## src/rtl/delay_tap_line.sv

```systemverilog
// ---------------------------------------------------------------------------
// delay_tap_line
//
// Shared history shift register with NTAPS independently programmable taps.
// Each tap is either a pure delay (transport) or a de-glitching delay
// (inertial: a value must be seen for d+1 consecutive enabled samples before
// it propagates).
//
// Optional feature macro: DLY_GLITCH_CNT_EN
//   When defined, each tap gets a pending flag and an 8-bit saturating
//   rejected-pulse counter exposed on glitch_cnt. When undefined, the port
//   and all related logic are absent.
//
// Ports:
//   clk         rising-edge clock
//   rst_n       asynchronous active-low reset
//   en          clock enable; 0 freezes history, fill, dout and counters
//   din         WIDTH-bit data input (history position 0, combinational)
//   tap_dly     NTAPS x DW delay codes, tap k at [k*DW +: DW]; codes above
//               DEPTH-1 clamp to DEPTH-1
//   tap_mode    per-tap mode: 0 = transport, 1 = inertial
//   dout        NTAPS x WIDTH registered tap outputs, tap k at [k*WIDTH +: WIDTH]
//   valid       per-tap history-filled flag (fill > d_k); does not gate dout
//   glitch_cnt  NTAPS x 8 rejected-pulse counters (DLY_GLITCH_CNT_EN only)
// ---------------------------------------------------------------------------
module delay_tap_line #(
    parameter int WIDTH = 1,
    parameter int DEPTH = 8,
    parameter int NTAPS = 4,
    localparam int DW = $clog2(DEPTH)
) (
    input  logic                   clk,
    input  logic                   rst_n,
    input  logic                   en,
    input  logic [WIDTH-1:0]       din,
    input  logic [NTAPS*DW-1:0]    tap_dly,
    input  logic [NTAPS-1:0]       tap_mode,
    output logic [NTAPS*WIDTH-1:0] dout,
    output logic [NTAPS-1:0]       valid
`ifdef DLY_GLITCH_CNT_EN
    ,
    output logic [NTAPS*8-1:0]     glitch_cnt
`endif
);

    localparam int FW = $clog2(DEPTH + 1);

    // History: h_w[0] is din, h_w[1..DEPTH-1] are the registered stages.
    logic [WIDTH-1:0] hist_q [1:DEPTH-1];
    logic [WIDTH-1:0] hist_d [1:DEPTH-1];
    logic [WIDTH-1:0] h_w    [DEPTH];

    logic [FW-1:0]    fill_q;
    logic [FW-1:0]    fill_d;

    logic [WIDTH-1:0] dout_q [NTAPS];
    logic [WIDTH-1:0] dout_d [NTAPS];

    logic [DW-1:0]    dsel    [NTAPS];
    logic [NTAPS-1:0] uniform;

`ifdef DLY_GLITCH_CNT_EN
    logic [NTAPS-1:0] pend_q;
    logic [NTAPS-1:0] pend_d;
    logic [7:0]       cnt_q [NTAPS];
    logic [7:0]       cnt_d [NTAPS];
`endif

    // Per-tap delay code, clamped so it can never address past the chain.
    always_comb begin
        for (int k = 0; k < NTAPS; k++) begin
            dsel[k] = tap_dly[k*DW +: DW];
            if (int'(tap_dly[k*DW +: DW]) > DEPTH - 1) begin
                dsel[k] = DW'(DEPTH - 1);
            end
        end
    end

    always_comb begin
        h_w[0] = din;
        for (int i = 1; i < DEPTH; i++) begin
            h_w[i] = hist_q[i];
        end
    end

    // Shift chain and saturating fill counter.
    always_comb begin
        hist_d = hist_q;
        fill_d = fill_q;
        if (en) begin
            for (int i = 1; i < DEPTH; i++) begin
                hist_d[i] = h_w[i-1];
            end
            if (fill_q != FW'(DEPTH)) begin
                fill_d = fill_q + FW'(1);
            end
        end
    end

    // Inertial window test: h[0..d_k] all equal to h[0] (whole-word compare).
    always_comb begin
        for (int k = 0; k < NTAPS; k++) begin
            uniform[k] = 1'b1;
            for (int i = 1; i < DEPTH; i++) begin
                if ((i <= int'(dsel[k])) && (h_w[i] != h_w[0])) begin
                    uniform[k] = 1'b0;
                end
            end
        end
    end

    // Tap output update. An inertial tap moves only when its whole window
    // agrees on a value different from what it currently presents; with
    // d = 0 this reduces to the transport d = 0 behaviour.
    always_comb begin
        dout_d = dout_q;
`ifdef DLY_GLITCH_CNT_EN
        pend_d = pend_q;
        cnt_d  = cnt_q;
`endif
        if (en) begin
            for (int k = 0; k < NTAPS; k++) begin
                if (!tap_mode[k]) begin
                    dout_d[k] = h_w[dsel[k]];
`ifdef DLY_GLITCH_CNT_EN
                    pend_d[k] = 1'b0;
`endif
                end else if (uniform[k] && (h_w[0] != dout_q[k])) begin
                    dout_d[k] = h_w[0];
`ifdef DLY_GLITCH_CNT_EN
                    pend_d[k] = 1'b0;
                end else if (h_w[0] != dout_q[k]) begin
                    // A differing value is in flight but not yet accepted.
                    pend_d[k] = 1'b1;
                end else if (pend_q[k]) begin
                    // Input fell back to the held value before acceptance:
                    // that pulse was rejected.
                    pend_d[k] = 1'b0;
                    if (cnt_q[k] != 8'hFF) begin
                        cnt_d[k] = cnt_q[k] + 8'd1;
                    end
`endif
                end
            end
        end
    end

    always_ff @(posedge clk or negedge rst_n) begin
        if (!rst_n) begin
            fill_q <= '0;
            for (int i = 1; i < DEPTH; i++) begin
                hist_q[i] <= '0;
            end
            for (int k = 0; k < NTAPS; k++) begin
                dout_q[k] <= '0;
            end
`ifdef DLY_GLITCH_CNT_EN
            pend_q <= '0;
            for (int k = 0; k < NTAPS; k++) begin
                cnt_q[k] <= '0;
            end
`endif
        end else begin
            fill_q <= fill_d;
            hist_q <= hist_d;
            dout_q <= dout_d;
`ifdef DLY_GLITCH_CNT_EN
            pend_q <= pend_d;
            cnt_q  <= cnt_d;
`endif
        end
    end

    always_comb begin
        for (int k = 0; k < NTAPS; k++) begin
            dout[k*WIDTH +: WIDTH] = dout_q[k];
            valid[k]               = (int'(fill_q) > int'(dsel[k]));
        end
    end

`ifdef DLY_GLITCH_CNT_EN
    always_comb begin
        for (int k = 0; k < NTAPS; k++) begin
            glitch_cnt[k*8 +: 8] = cnt_q[k];
        end
    end
`endif

endmodule

```

## config.mk

```make
export PLATFORM = ihp-sg13g2
export DESIGN_NAME = delay_tap_line
export DESIGN_NICKNAME = d
export VERILOG_FILES = /design/src/rtl/delay_tap_line.sv
export SDC_FILE = /design/constraint.sdc
export NUM_CORES = 1
export LEC_CHECK = 0
export ABC_AREA = 1
export ABC_CLOCK_PERIOD_IN_PS = 1450
export BUFFER_PORTS_ARGS = -buffer_cell sg13g2_buf_2
export CORE_ASPECT_RATIO = 0.75
export CORE_UTILIZATION = 49
export DETAILED_ROUTE_END_ITERATION = 7
export GPL_TIMING_DRIVEN = 0
export PLACE_DENSITY = 0.73
export SLEW_MARGIN = 20
export SYNTH_ARGS = -nofsm -noshare
export SYNTH_HDL_FRONTEND = slang
export SYNTH_SLANG_ARGS = --single-unit
```

## constraint.sdc

```tcl
create_clock -name clk -period 1.45 [get_ports clk]
set_input_delay 0.145 -clock clk [delete_from_list [all_inputs] [get_ports clk]]
set_output_delay 0.145 -clock clk [all_outputs]
set_load 0.03 [all_outputs]
```

---- Word-level counts from Yosys, hierarchy flattened ----
Cells that the tools add are included.
W data, S select, Z words.
word-level totals
  bits in writable memories ............... 0
  word-level logic and storage cells ...... 154
  latch bits .............................. 0
  output and inout port bits .............. 8
  memories ................................ 0
  memory bits (read-only) ................. 0
  flip-flop bits (word level) ............. 15
operators by class
  bitwise logic cells ..................... 4
  equal/unequal tests ..................... 16
  reduce and logical (&&, ||, !) cells .... 37
  magnitude comparators ................... 36
  multiplexer cells ....................... 48
  $mul .................................... 0
  shift-type cells ........................ 0
  divide/modulo/power cells ............... 0
  $add $sub $neg .......................... 1
operator list
  kind                   count
  $le A3 B3 Y1 const A   16
  $mux W1                44
  $logic_and A1 B1 Y1    32
  $le A2 B3 Y1 const A   8
  $ge A4 B4 Y1 const B   4
  $gt A4 B3 Y1           4
  $not A3 Y4             4
  $bmux W1 S3            4
  $le A1 B3 Y1 const A   4
  $ne A1 B1 Y1           11
  $reduce_and A2 Y1      5
  $ne A2 B1 Y1 const B   4
  $add A4 B1 Y4 const B  1
  $ne A4 B4 Y1 const B   1

---- Longest topological paths before layout ----
Gate-level depths: netlist (run 1).
  word-level depth ........................ 12
  mapped depth ............................ 14
  mapped depth without buffers ............ 13

---- Least setup slack after synthesis (run 1) ----
OpenSTA, ideal clock, no wires.
  path type ............................... flip-flop to flip-flop
  start ................................... register hist_q, in the netlist h_w[5]
  end ..................................... register dout_q, in the netlist dout[1]
  arrival ................................. 907 ps
  required time ........................... 1330 ps
  clock period less this slack ............ 1027 ps
  setup slack ............................. 423 ps
  setup time .............................. 120 ps
  cell stages (with the launch flop) ...... 11
  buffers on the path ..................... 0
  cells stage by stage .................... dfrbpq_1 xnor2_1 nor2b_2 nand2b_1 nand2_1 nand2_1 nor2_1 a21o_1 nand2_1 nand2_1 nand2_1
between the ends
  word-level cells in the longest chain between the ends .. 11
  elaborated cells on any way between the ends .. 15
RTL lines
  item                                line  source
  from (decl)                         49    logic [WIDTH-1:0] hist_q [1:DEPTH-1];
  from (signal assigned)              165   hist_q <= hist_d;
  $ne A1 B1 Y1                        105   if ((i <= int'(dsel[k])) && (h_w[i] != h_w[0])) begin
  $logic_and A1 B1 Y1                 105
  $mux W1 (6 in a row)                105
  $logic_and A1 B1 Y1                 128   end else if (uniform[k] && (h_w[0] != dout_q[k])) begin
  $ne A2 B1 Y1 (no source line)       --
  $reduce_and A2 Y1 (no source line)  --
  to (signal assigned)                166   dout_q <= dout_d;
  to (decl)                           56    logic [WIDTH-1:0] dout_q [NTAPS];
Several ways; a longest one is shown, not always the timed one. The select of a mux whose other input is x is not followed.
A chain may end at the register's enable or synchronous reset.

---- Worst setup path in the final report (run 1) ----
  start ................................... register hist_q, in the netlist h_w[6]
  end ..................................... register dout_q, in the netlist dout[0]
between the ends
  word-level cells in the longest chain between the ends .. 12
  elaborated cells on any way between the ends .. 16
RTL lines
  item                                line
  $ne A1 B1 Y1                        105
  $logic_and A1 B1 Y1                 105
  $mux W1 (7 in a row)                105
  $logic_and A1 B1 Y1                 128
  $ne A2 B1 Y1 (no source line)       --
  $reduce_and A2 Y1 (no source line)  --
Several ways; a longest one is shown, not always the timed one. The select of a mux whose other input is x is not followed.

==> impl_metrics.yaml, run 1 <==
floorplan:
  die-width_um: 119
  initial_core_util_pct: 51.4
  core_um2: 5080
  die_h_um: 98.2
  die_area_um2: 11700
  tapCellCount: 0
  rows: 16
  ios: 28
clock_tree:
  clk_path_buf_depth: 2
  root_buffer: "buf_4"
  post-cts-setup-buffers: 0
  clk_latency_ns: 0.19
  cts_tree: "done"
  cts_max_level: 2
  cts_made_buffers: 5
  cts_sinks: 15
  clkTransAtPathRegs_ns: 0.04
  cts_resized: 0
  hold_buffers: 0
global_route:
  grt_pass1_vias: 1647
  grt_max_degree: 9
  grt_usage_pct: 7.65
  gr-total-overflow: 0
  grt_first_pass_wirelength_um: 9920
  antenna_found_initial: 0
synth:
  synth_comb_area_leader: "simple AND/OR/NAND/NOR gates"
  synth_nets: 248
  ys_warn_count: 1
  syn_area_um2: 2610
  synth_seq_area_share_pct: 28.1
  synthMuxAreaShare_pct: 1.39
  synthSimpleGateAreaFrac_pct: 28.8
  ys_ff_latch: 15
  yosysTopAreaCell: "dfrbpq_1"
  avgSynthCellArea_um2: 11.5
  synthTopCellsByArea: "dfrbpq_1, nand2_1, o21ai_1, a21oi_1, inv_1"
  ys_types: 24
  synth-compound-area-share_pct: 26.4
  synthXorXnorAreaFrac_pct: 5.56
  synthCells: 228
  synth_top_area_share_pct: 28.1
critical_path:
  critical_path_class: "reg -> reg"
  crit_path_cell_trace: "xor2_1, nor2b_2, nand2b_1, o21ai_1, nand3_1, nand2_1, nand2_2, o21ai_1"
  arrival_ns: 1.32
  crit_family: "simple AND/OR/NAND/NOR gates"
  critPathMaxStageDelay_ns: 0.24
  slowest_stage: "dfrbpq_1"
  cp_num_buf_inv: 0
  crit_fanout: 5
  crit_path_end_kind: "flip-flop"
  crit_required_ns: 1.51
  crit_path_start_kind: "flip-flop"
  crit_top_cell: "o21ai_1"
route:
  drt_pass1_iterations: 4
  drtAntennaViolNets: 0
  drt_iter0_drc: 103
  route.detailed.drc: 0
  wl_per_cell_um: 22.1
  viasPerCell: 5.97
  vias: 1588
  totalWireLength_um: 5890
pwr:
  p_per_area_nw_per_um2: 524
  vdd_drop_max_v: 0.00690
  p_leak_nw: 144
timing:
  slew_violations: 0
  drv_fanout: 0
  finalCriticalPeriod_ns: 1.26
  grt_setup_unrepaired: "no"
  period_share_pct: 87.2
  hold_viol: 0
  maxSlewHeadroom_pct: 89.1
  final.setup.tns_ns: 0
  max_freq_ghz: 0.791
  worstMarginPinSlew_ns: 0.272
  clock_skew_ns: 0.000958
  final-setup-viol-count: 0
cells_and_area:
  final_cell_mix: "nand2_1, o21ai_1, inv_1, buf_2, a21oi_1"
  fin_cells: 266
  final_layout_size_suffix_gt1_share_pct: 16.9
  final_common_cell: "nand2_1"
  design_area_um2: 2970
  fin_nets: 287
  syn_to_final_growth_pct: 13.6
  antenna-diode-count: 0
  fillers: 309
placed_design:
  dpl_cell_area_um2: 2890
  place_congestion: 0.467
  port_buffers: 25
  hpwl_um: 4710
  dp.cells: 260
outcome:
  status: "completed"
job:
  max_cap_violations: 0
hold_path:
  hp-class: "in -> reg"
-- flip-flops by register name, summed over array words and instances (netlist names) --
| register | flops |
|---|---|
| h_w | 7 |
| fill_q | 4 |
| dout | 4 |
-- worst reg2reg max path: stages, from the launching register on --
cell and delay, ns:
dfrbpq_1 0.24, xor2_1 0.22, nor2b_2 0.15, nand2b_1 0.12, o21ai_1 0.11, nand3_1 0.10
nand2_1 0.05, nand2_2 0.05, o21ai_1 0.10
-- synth_stat cells, drive strengths merged --
master / count
xnor2: 7
nand3b: 1
inv: 27
a21o: 1
a21oi: 25
nor2: 12
dfrbpq: 15
buf: 6
xor2: 3
o21ai: 40
nor2b: 3
a22oi: 8
nand2b: 2
mux2: 2
nand2: 68
nor3: 2
nand3: 6
-- metal layers --
| layer | global-route usage (%) | wire length (um) |
|---|---|---|
| Metal2 | 17.4 | 2730 |
| Metal3 | 13.6 | 3020 |
| Metal4 | 0 | 139 |
| Metal5 | 0 | 0 |
-- cell type report --
type / count / area, um2 / area share [%]
Buffer: 6 / 107 / 3.61
Clock buffer: 5 / 72.6 / 2.45
Clock inverter: 1 / 5.44 / 0.183
Inverter: 27 / 147 / 4.95
Multi-Input combinational cell: 180 / 1620 / 54.7
Sequential cell: 15 / 735 / 24.8
Timing Repair Buffer: 32 / 278 / 9.36
-- power by group --
group	internal, W	switching, W
registers	0.000678	0.0000644
clock network	0.000129	0.000114
logic	0.000212	0.000356
total	0.00102	0.000535
-- kinds of logic (layout without fill, tap and decap cells) --
logic type	Yosys count	count (layout)
multiplexers	2	2
XOR/XNOR	10	10
flip-flops	15	15
buffers and inverters	33	71
AO/OA/AOI/OAI	74	74
AND/OR/NAND/NOR	94	94
-- stage by stage --
stage	total power [W]	worst slack, ns	util, %	hold slack [ns]
4_1_cts	0.00155	0.211	58.4	0.188
3_5_place_dp	0.00131	0.103	56.9	0.297
2_1_floorplan	0.00113	0.423	-	0.242
5_1_grt	0.00165	0.0187	58.4	0.185
6_report	0.00155	0.186	58.4	0.183
3_3_place_gp	0.00130	0.253	55.9	0.298
-- path summary, 6_finish.rpt --
check / startpoint / end / slack [ns] / cells after the start
worst max-delay path: h_w[6]$_DFFE_PN0P_ / dout[0]$_DFFE_PN0P_ / 0.19 / 8
max in group asynchronous: rst_n / fill_q[0]$_DFFE_PN0P_ / 1.03 / 2
worst min-delay path: en / dout[1]$_DFFE_PN0P_ / 0.18 / 3
min in group asynchronous: rst_n / dout[3]$_DFFE_PN0P_ / 0.38 / 2
worst min register to register: dout[3]$_DFFE_PN0P_ / dout[3]$_DFFE_PN0P_ / 0.31 / 2
worst max register to register: h_w[6]$_DFFE_PN0P_ / dout[0]$_DFFE_PN0P_ / 0.19 / 8
Power figures use the tool's default switching activity.
==> run 2: changes to the inputs <==
Settings changed: CORE_UTILIZATION 49 to 45, PLACE_DENSITY 0.73 to 0.68.
==> impl_metrics.yaml, run 2 (synthesized netlist as in run 1, its figures left out) <==
route:
  metal2_length_um: 2890
  metal4WireLength_um: 222
  drt_pass1_iterations: 4
  viasPerCell: 5.95
  drt_iter0_drc: 166
  vias: 1582
  drtAntennaViolNets: 0
  route.detailed.drc: 0
  wl_per_cell_um: 22.4
  metal3WireLength_um: 2840
  highest_layer: "Metal4"
  totalWireLength_um: 5950
timing:
  grt_setup_unrepaired: "no"
  drv_fanout: 0
  finalCriticalPeriod_ns: 1.24
  worstMarginPinSlew_ns: 0.283
  clock_skew_ns: 0.00215
  final.setup.tns_ns: 0
  maxSlewHeadroom_pct: 88.7
  hold_viol: 0
  slew_violations: 0
  setup_slack_ns: 0.206
  final-setup-viol-count: 0
  period_share_pct: 85.8
  max_freq_ghz: 0.804
critical_path:
  crit_top_cell: "nand2_1"
  crit_required_ns: 1.52
  regToRegStartpoint: "h_w[2]$_DFFE_PN0P_"
  crit_path_cell_trace: "xnor2_1, nand2_2, a21oi_1, nand2_1, nand2_1, nand2_1, nand2_1, nand2_2, nand2_2, nand3_1, nand2_1"
  critical_path_class: "reg -> reg"
  slowest_stage: "xnor2_1"
  cp_num_buf_inv: 0
  arrival_ns: 1.31
  crit_family: "simple AND/OR/NAND/NOR gates"
  crit_path_end_kind: "flip-flop"
  crit_path_start_kind: "flip-flop"
  critPathMaxStageDelay_ns: 0.28
  startpoint: "h_w[2]$_DFFE_PN0P_"
  crit_fanout: 5
outcome:
  status: "completed"
clock_tree:
  clk_path_buf_depth: 2
  cts_resized: 0
  cts_tree: "done"
  clk_latency_ns: 0.18
  cts_sinks: 15
  cts_max_level: 2
  root_buffer: "buf_4"
  hold_buffers: 0
  post-cts-setup-buffers: 0
  cts_made_buffers: 5
  clkTransAtPathRegs_ns: 0.04
pwr:
  comb_power_share_pct: 36.8
  p_leak_nw: 174
  power_frac_seq_pct: 48.2
  pwr-share-clk_pct: 15.0
  p_per_area_nw_per_um2: 520
  power.internal_w: 0.00102
  p_sw_w: 0.000523
  vdd_drop_max_v: 0.0109
  swShare_pct: 33.9
global_route:
  grt_pass1_vias: 1554
  grt_max_degree: 9
  gr-total-overflow: 0
  grt_usage_pct: 6.93
  grt_first_pass_wirelength_um: 9780
  antenna_found_initial: 0
hold_path:
  hp-start: "en"
  hp-class: "in -> reg"
placed_design:
  place_congestion: 0.501
  port_buffers: 25
  dp_slack_ns: 0.106
  hpwl_um: 4750
cells_and_area:
  final_common_cell: "nand2_1"
  fin_nets: 287
  fin_util_pct: 52.8
  final_cell_mix: "nand2_1, o21ai_1, inv_1, buf_2, a21oi_1"
  largest_register_ff_count: 7
  final_layout_size_suffix_gt1_share_pct: 16.9
  fillers: 376
  antenna-diode-count: 0
  syn_to_final_growth_pct: 13.6
floorplan:
  initial_core_util_pct: 46.5
  die_area_um2: 12400
  die-width_um: 123
  ios: 28
  tapCellCount: 0
  die_h_um: 101
  core_um2: 5610
  rows: 17
job:
  max_cap_violations: 0
## run 2: cell counts in the layout (fill, tap and decap cells not counted)
Identical to the previous run, type by type.
## run 2: power by group through the flow
stage	Clock, W	Sequential (W)	Combinational (W)
after floorplan	0	0.000749	0.000377
after global placement	0	0.000750	0.000547
after detailed placement	0	0.000750	0.000563
after CTS	0.000243	0.000744	0.000566
after global routing	0.000261	0.000755	0.000636
final	0.000232	0.000742	0.000567
## run 2: worst min-delay path: stages
cell and delay (ns):
buf_4 0.09, nand3_1 0.06, nand2_1 0.04
## run 2: final cells by class
| type | instances | area (um2) | area share [%] |
|---|---|---|---|
| clock buffers | 5 | 72.6 | 2.45 |
| flip-flops and latches | 15 | 735 | 24.8 |
| multi-input cells | 180 | 1620 | 54.7 |
| clock inverters | 1 | 5.44 | 0.183 |
| inverters | 27 | 147 | 4.95 |
| plain buffers | 6 | 107 | 3.61 |
| repair buffers | 32 | 278 | 9.36 |
## run 2: worst paths after layout
path	slack (ns)	cells past startpoint	endpoint
min reg2reg	0.31	2	dout[3]$_DFFE_PN0P_
min in group asynchronous	0.40	2	dout[1]$_DFFE_PN0P_
max	0.21	11	dout[2]$_DFFE_PN0P_
max in group asynchronous	1.02	2	fill_q[0]$_DFFE_PN0P_
max reg2reg	0.21	11	dout[2]$_DFFE_PN0P_
min	0.19	3	dout[1]$_DFFE_PN0P_
## run 2: stage by stage
stage | area (um2) | power [W] | std cells | hold WS [ns]
2_1_floorplan | 2610 | 0.00113 | 228 | 0.242
3_3_place_gp | 2840 | 0.00130 | 253 | 0.296
3_5_place_dp | 2890 | 0.00131 | 260 | 0.300
4_1_cts | 2970 | 0.00155 | 266 | 0.177
5_1_grt | 2970 | 0.00165 | 266 | 0.169
6_report | 2970 | 0.00154 | 266 | 0.187
## run 2: per-layer routing
metal   global-route usage, %  up-vias
Metal1                      -      839
Metal2                   16.6      698
Metal3                   11.7       45
Metal4                      0        0
Metal5                      0        -
==> run 3: changes to the inputs <==
Settings changed: CORE_ASPECT_RATIO 0.75 to unset, CORE_UTILIZATION 45 to 58, CTS_CLUSTER_DIAMETER set to 50, PLACE_DENSITY 0.68 to 0.84.
==> impl_metrics.yaml, run 3 (synthesized netlist as in run 1, its figures left out) <==
outcome:
  status: "completed"
critical_path:
  crit_path_start_kind: "flip-flop"
  r2r_end: "dout[0]$_DFFE_PN0P_"
  rrSetupSlack_ns: 0.23
  reg2reg_depth: 8
  crit_fanout: 6
  regToRegStartpoint: "h_w[5]$_DFFE_PN0P_"
  crit_required_ns: 1.52
  crit_path_end_kind: "flip-flop"
  arrival_ns: 1.29
  critical_path_class: "reg -> reg"
timing:
  hold_viol: 0
  drv_fanout: 0
  final-setup-viol-count: 0
  final.setup.tns_ns: 0
  slew_violations: 0
  maxSlewHeadroom_pct: 89.4
  grt_setup_unrepaired: "no"
  hold_slack_ns: 0.173
  clock_skew_ns: 0.00576
  finalCriticalPeriod_ns: 1.22
  worstMarginPinSlew_ns: 0.265
  setup_slack_ns: 0.228
  period_share_pct: 84.3
  max_freq_ghz: 0.818
clock_tree:
  cts_tree: "done"
  clk_latency_ns: 0.20
  cts_max_level: 2
  cts_resized: 0
  root_buffer: "buf_2"
  cts_made_buffers: 5
  clk_path_buf_depth: 2
  post-cts-setup-buffers: 0
  hold_buffers: 0
  clkTransAtPathRegs_ns: 0.05
  cts_sinks: 15
pwr:
  comb_power_share_pct: 38.3
  swShare_pct: 34.9
  p_per_area_nw_per_um2: 500
  p_sw_w: 0.000513
  vdd_drop_max_v: 0.00558
  power_frac_seq_pct: 50.1
  pwr-share-clk_pct: 11.6
  p_leak_nw: 96.5
  power.internal_w: 0.000958
placed_design:
  dp_slack_ns: 0.116
  hpwl_um: 4460
  place_congestion: 0.497
  port_buffers: 25
floorplan:
  die_area_um2: 10400
  die_h_um: 102
  die-width_um: 102
  rows: 17
  ios: 28
  core_um2: 4290
  initial_core_util_pct: 60.9
  tapCellCount: 0
global_route:
  grt_usage_pct: 8.17
  grt_first_pass_wirelength_um: 9350
  grt_max_degree: 9
  grt_pass1_vias: 1541
  gr-total-overflow: 0
  antenna_found_initial: 0
route:
  metal4WireLength_um: 449
  drt_pass1_iterations: 4
  metal2_length_um: 2610
  vias: 1584
  totalWireLength_um: 5580
  wl_per_cell_um: 21.0
  drtAntennaViolNets: 0
  metal3WireLength_um: 2530
  viasPerCell: 5.95
  drt_iter0_drc: 201
  route.detailed.drc: 0
cells_and_area:
  syn_to_final_growth_pct: 12.6
  final_layout_size_suffix_gt1_share_pct: 16.9
  antenna-diode-count: 0
  largest_register_ff_count: 7
  final_common_cell: "nand2_1"
  final_cell_mix: "nand2_1, o21ai_1, buf_2, inv_1, a21oi_1"
  fin_nets: 287
  fillers: 240
job:
  max_cap_violations: 0
hold_path:
  hp-start: "en"
  min_to: "dout[1]$_DFFE_PN0P_"
  whs_path_depth: 3
  hp-class: "in -> reg"
run 3: cell count changes in the layout (fill, tap and decap cells not counted):
cell and delta:
buf_2 +5, buf_4 -5
run 3: power groups by stage:
| stage | Combinational (W) | Clock [W] | Sequential [W] |
|---|---|---|---|
| 2_1_floorplan | 0.000377 | 0 | 0.000749 |
| 5_1_grt | 0.000627 | 0.000199 | 0.000747 |
| 3_3_place_gp | 0.000545 | 0 | 0.000743 |
| 3_5_place_dp | 0.000560 | 0 | 0.000745 |
| 4_1_cts | 0.000563 | 0.000169 | 0.000737 |
| 6_report | 0.000563 | 0.000170 | 0.000737 |
run 3: routing by layer:
| metal | share of wire [%] | global-route usage [%] | vias to the layer above |
|---|---|---|---|
| Metal4 | 8.0 | 0.844 | 0 |
| Metal3 | 45 | 12.4 | 66 |
| Metal1 | - | - | 841 |
| Metal5 | 0 | 0 | - |
| Metal2 | 47 | 20.8 | 677 |
run 3: worst max path at each step:
stage,cells after the start,end,start
floorplan,10,dout[1]$_DFFE_PN0P_,h_w[5]$_DFFE_PN0P_
global placement,10,dout[1]$_DFFE_PN0P_,h_w[6]$_DFFE_PN0P_
detailed placement,13,dout[1]$_DFFE_PN0P_,din
CTS,8,dout[0]$_DFFE_PN0P_,h_w[5]$_DFFE_PN0P_
global route,12,dout[2]$_DFFE_PN0P_,h_w[2]$_DFFE_PN0P_
finish,8,dout[0]$_DFFE_PN0P_,h_w[5]$_DFFE_PN0P_
run 3: layout make-up:
type | instances | area (um2) | area share [%]
Buffer | 6 | 107 | 3.64
Multi-Input combinational cell | 180 | 1620 | 55.2
Clock buffer | 5 | 45.4 | 1.54
Sequential cell | 15 | 735 | 25.0
Inverter | 27 | 147 | 5.00
Timing Repair Buffer | 32 | 278 | 9.44
Clock inverter | 1 | 5.44 | 0.185
run 3: metrics by stage:
step / total power, W / util [%] / cells / cell area (um2)
4_1_cts: 0.00147 / 68.6 / 266 / 2940
3_5_place_dp: 0.00130 / 67.4 / 260 / 2890
6_report: 0.00147 / 68.6 / 266 / 2940
3_3_place_gp: 0.00129 / 66.2 / 253 / 2840
5_1_grt: 0.00157 / 68.6 / 266 / 2940
2_1_floorplan: 0.00113 / - / 228 / 2610
run 3: critical path, cell delays in order (launching register included):
cell      delay [ns]
dfrbpq_1        0.27
xnor2_1         0.14
nor2b_2         0.18
nand2b_1        0.11
o21ai_1         0.10
nand3_1         0.10
nand2_1         0.05
nand2_2         0.05
o21ai_1         0.09
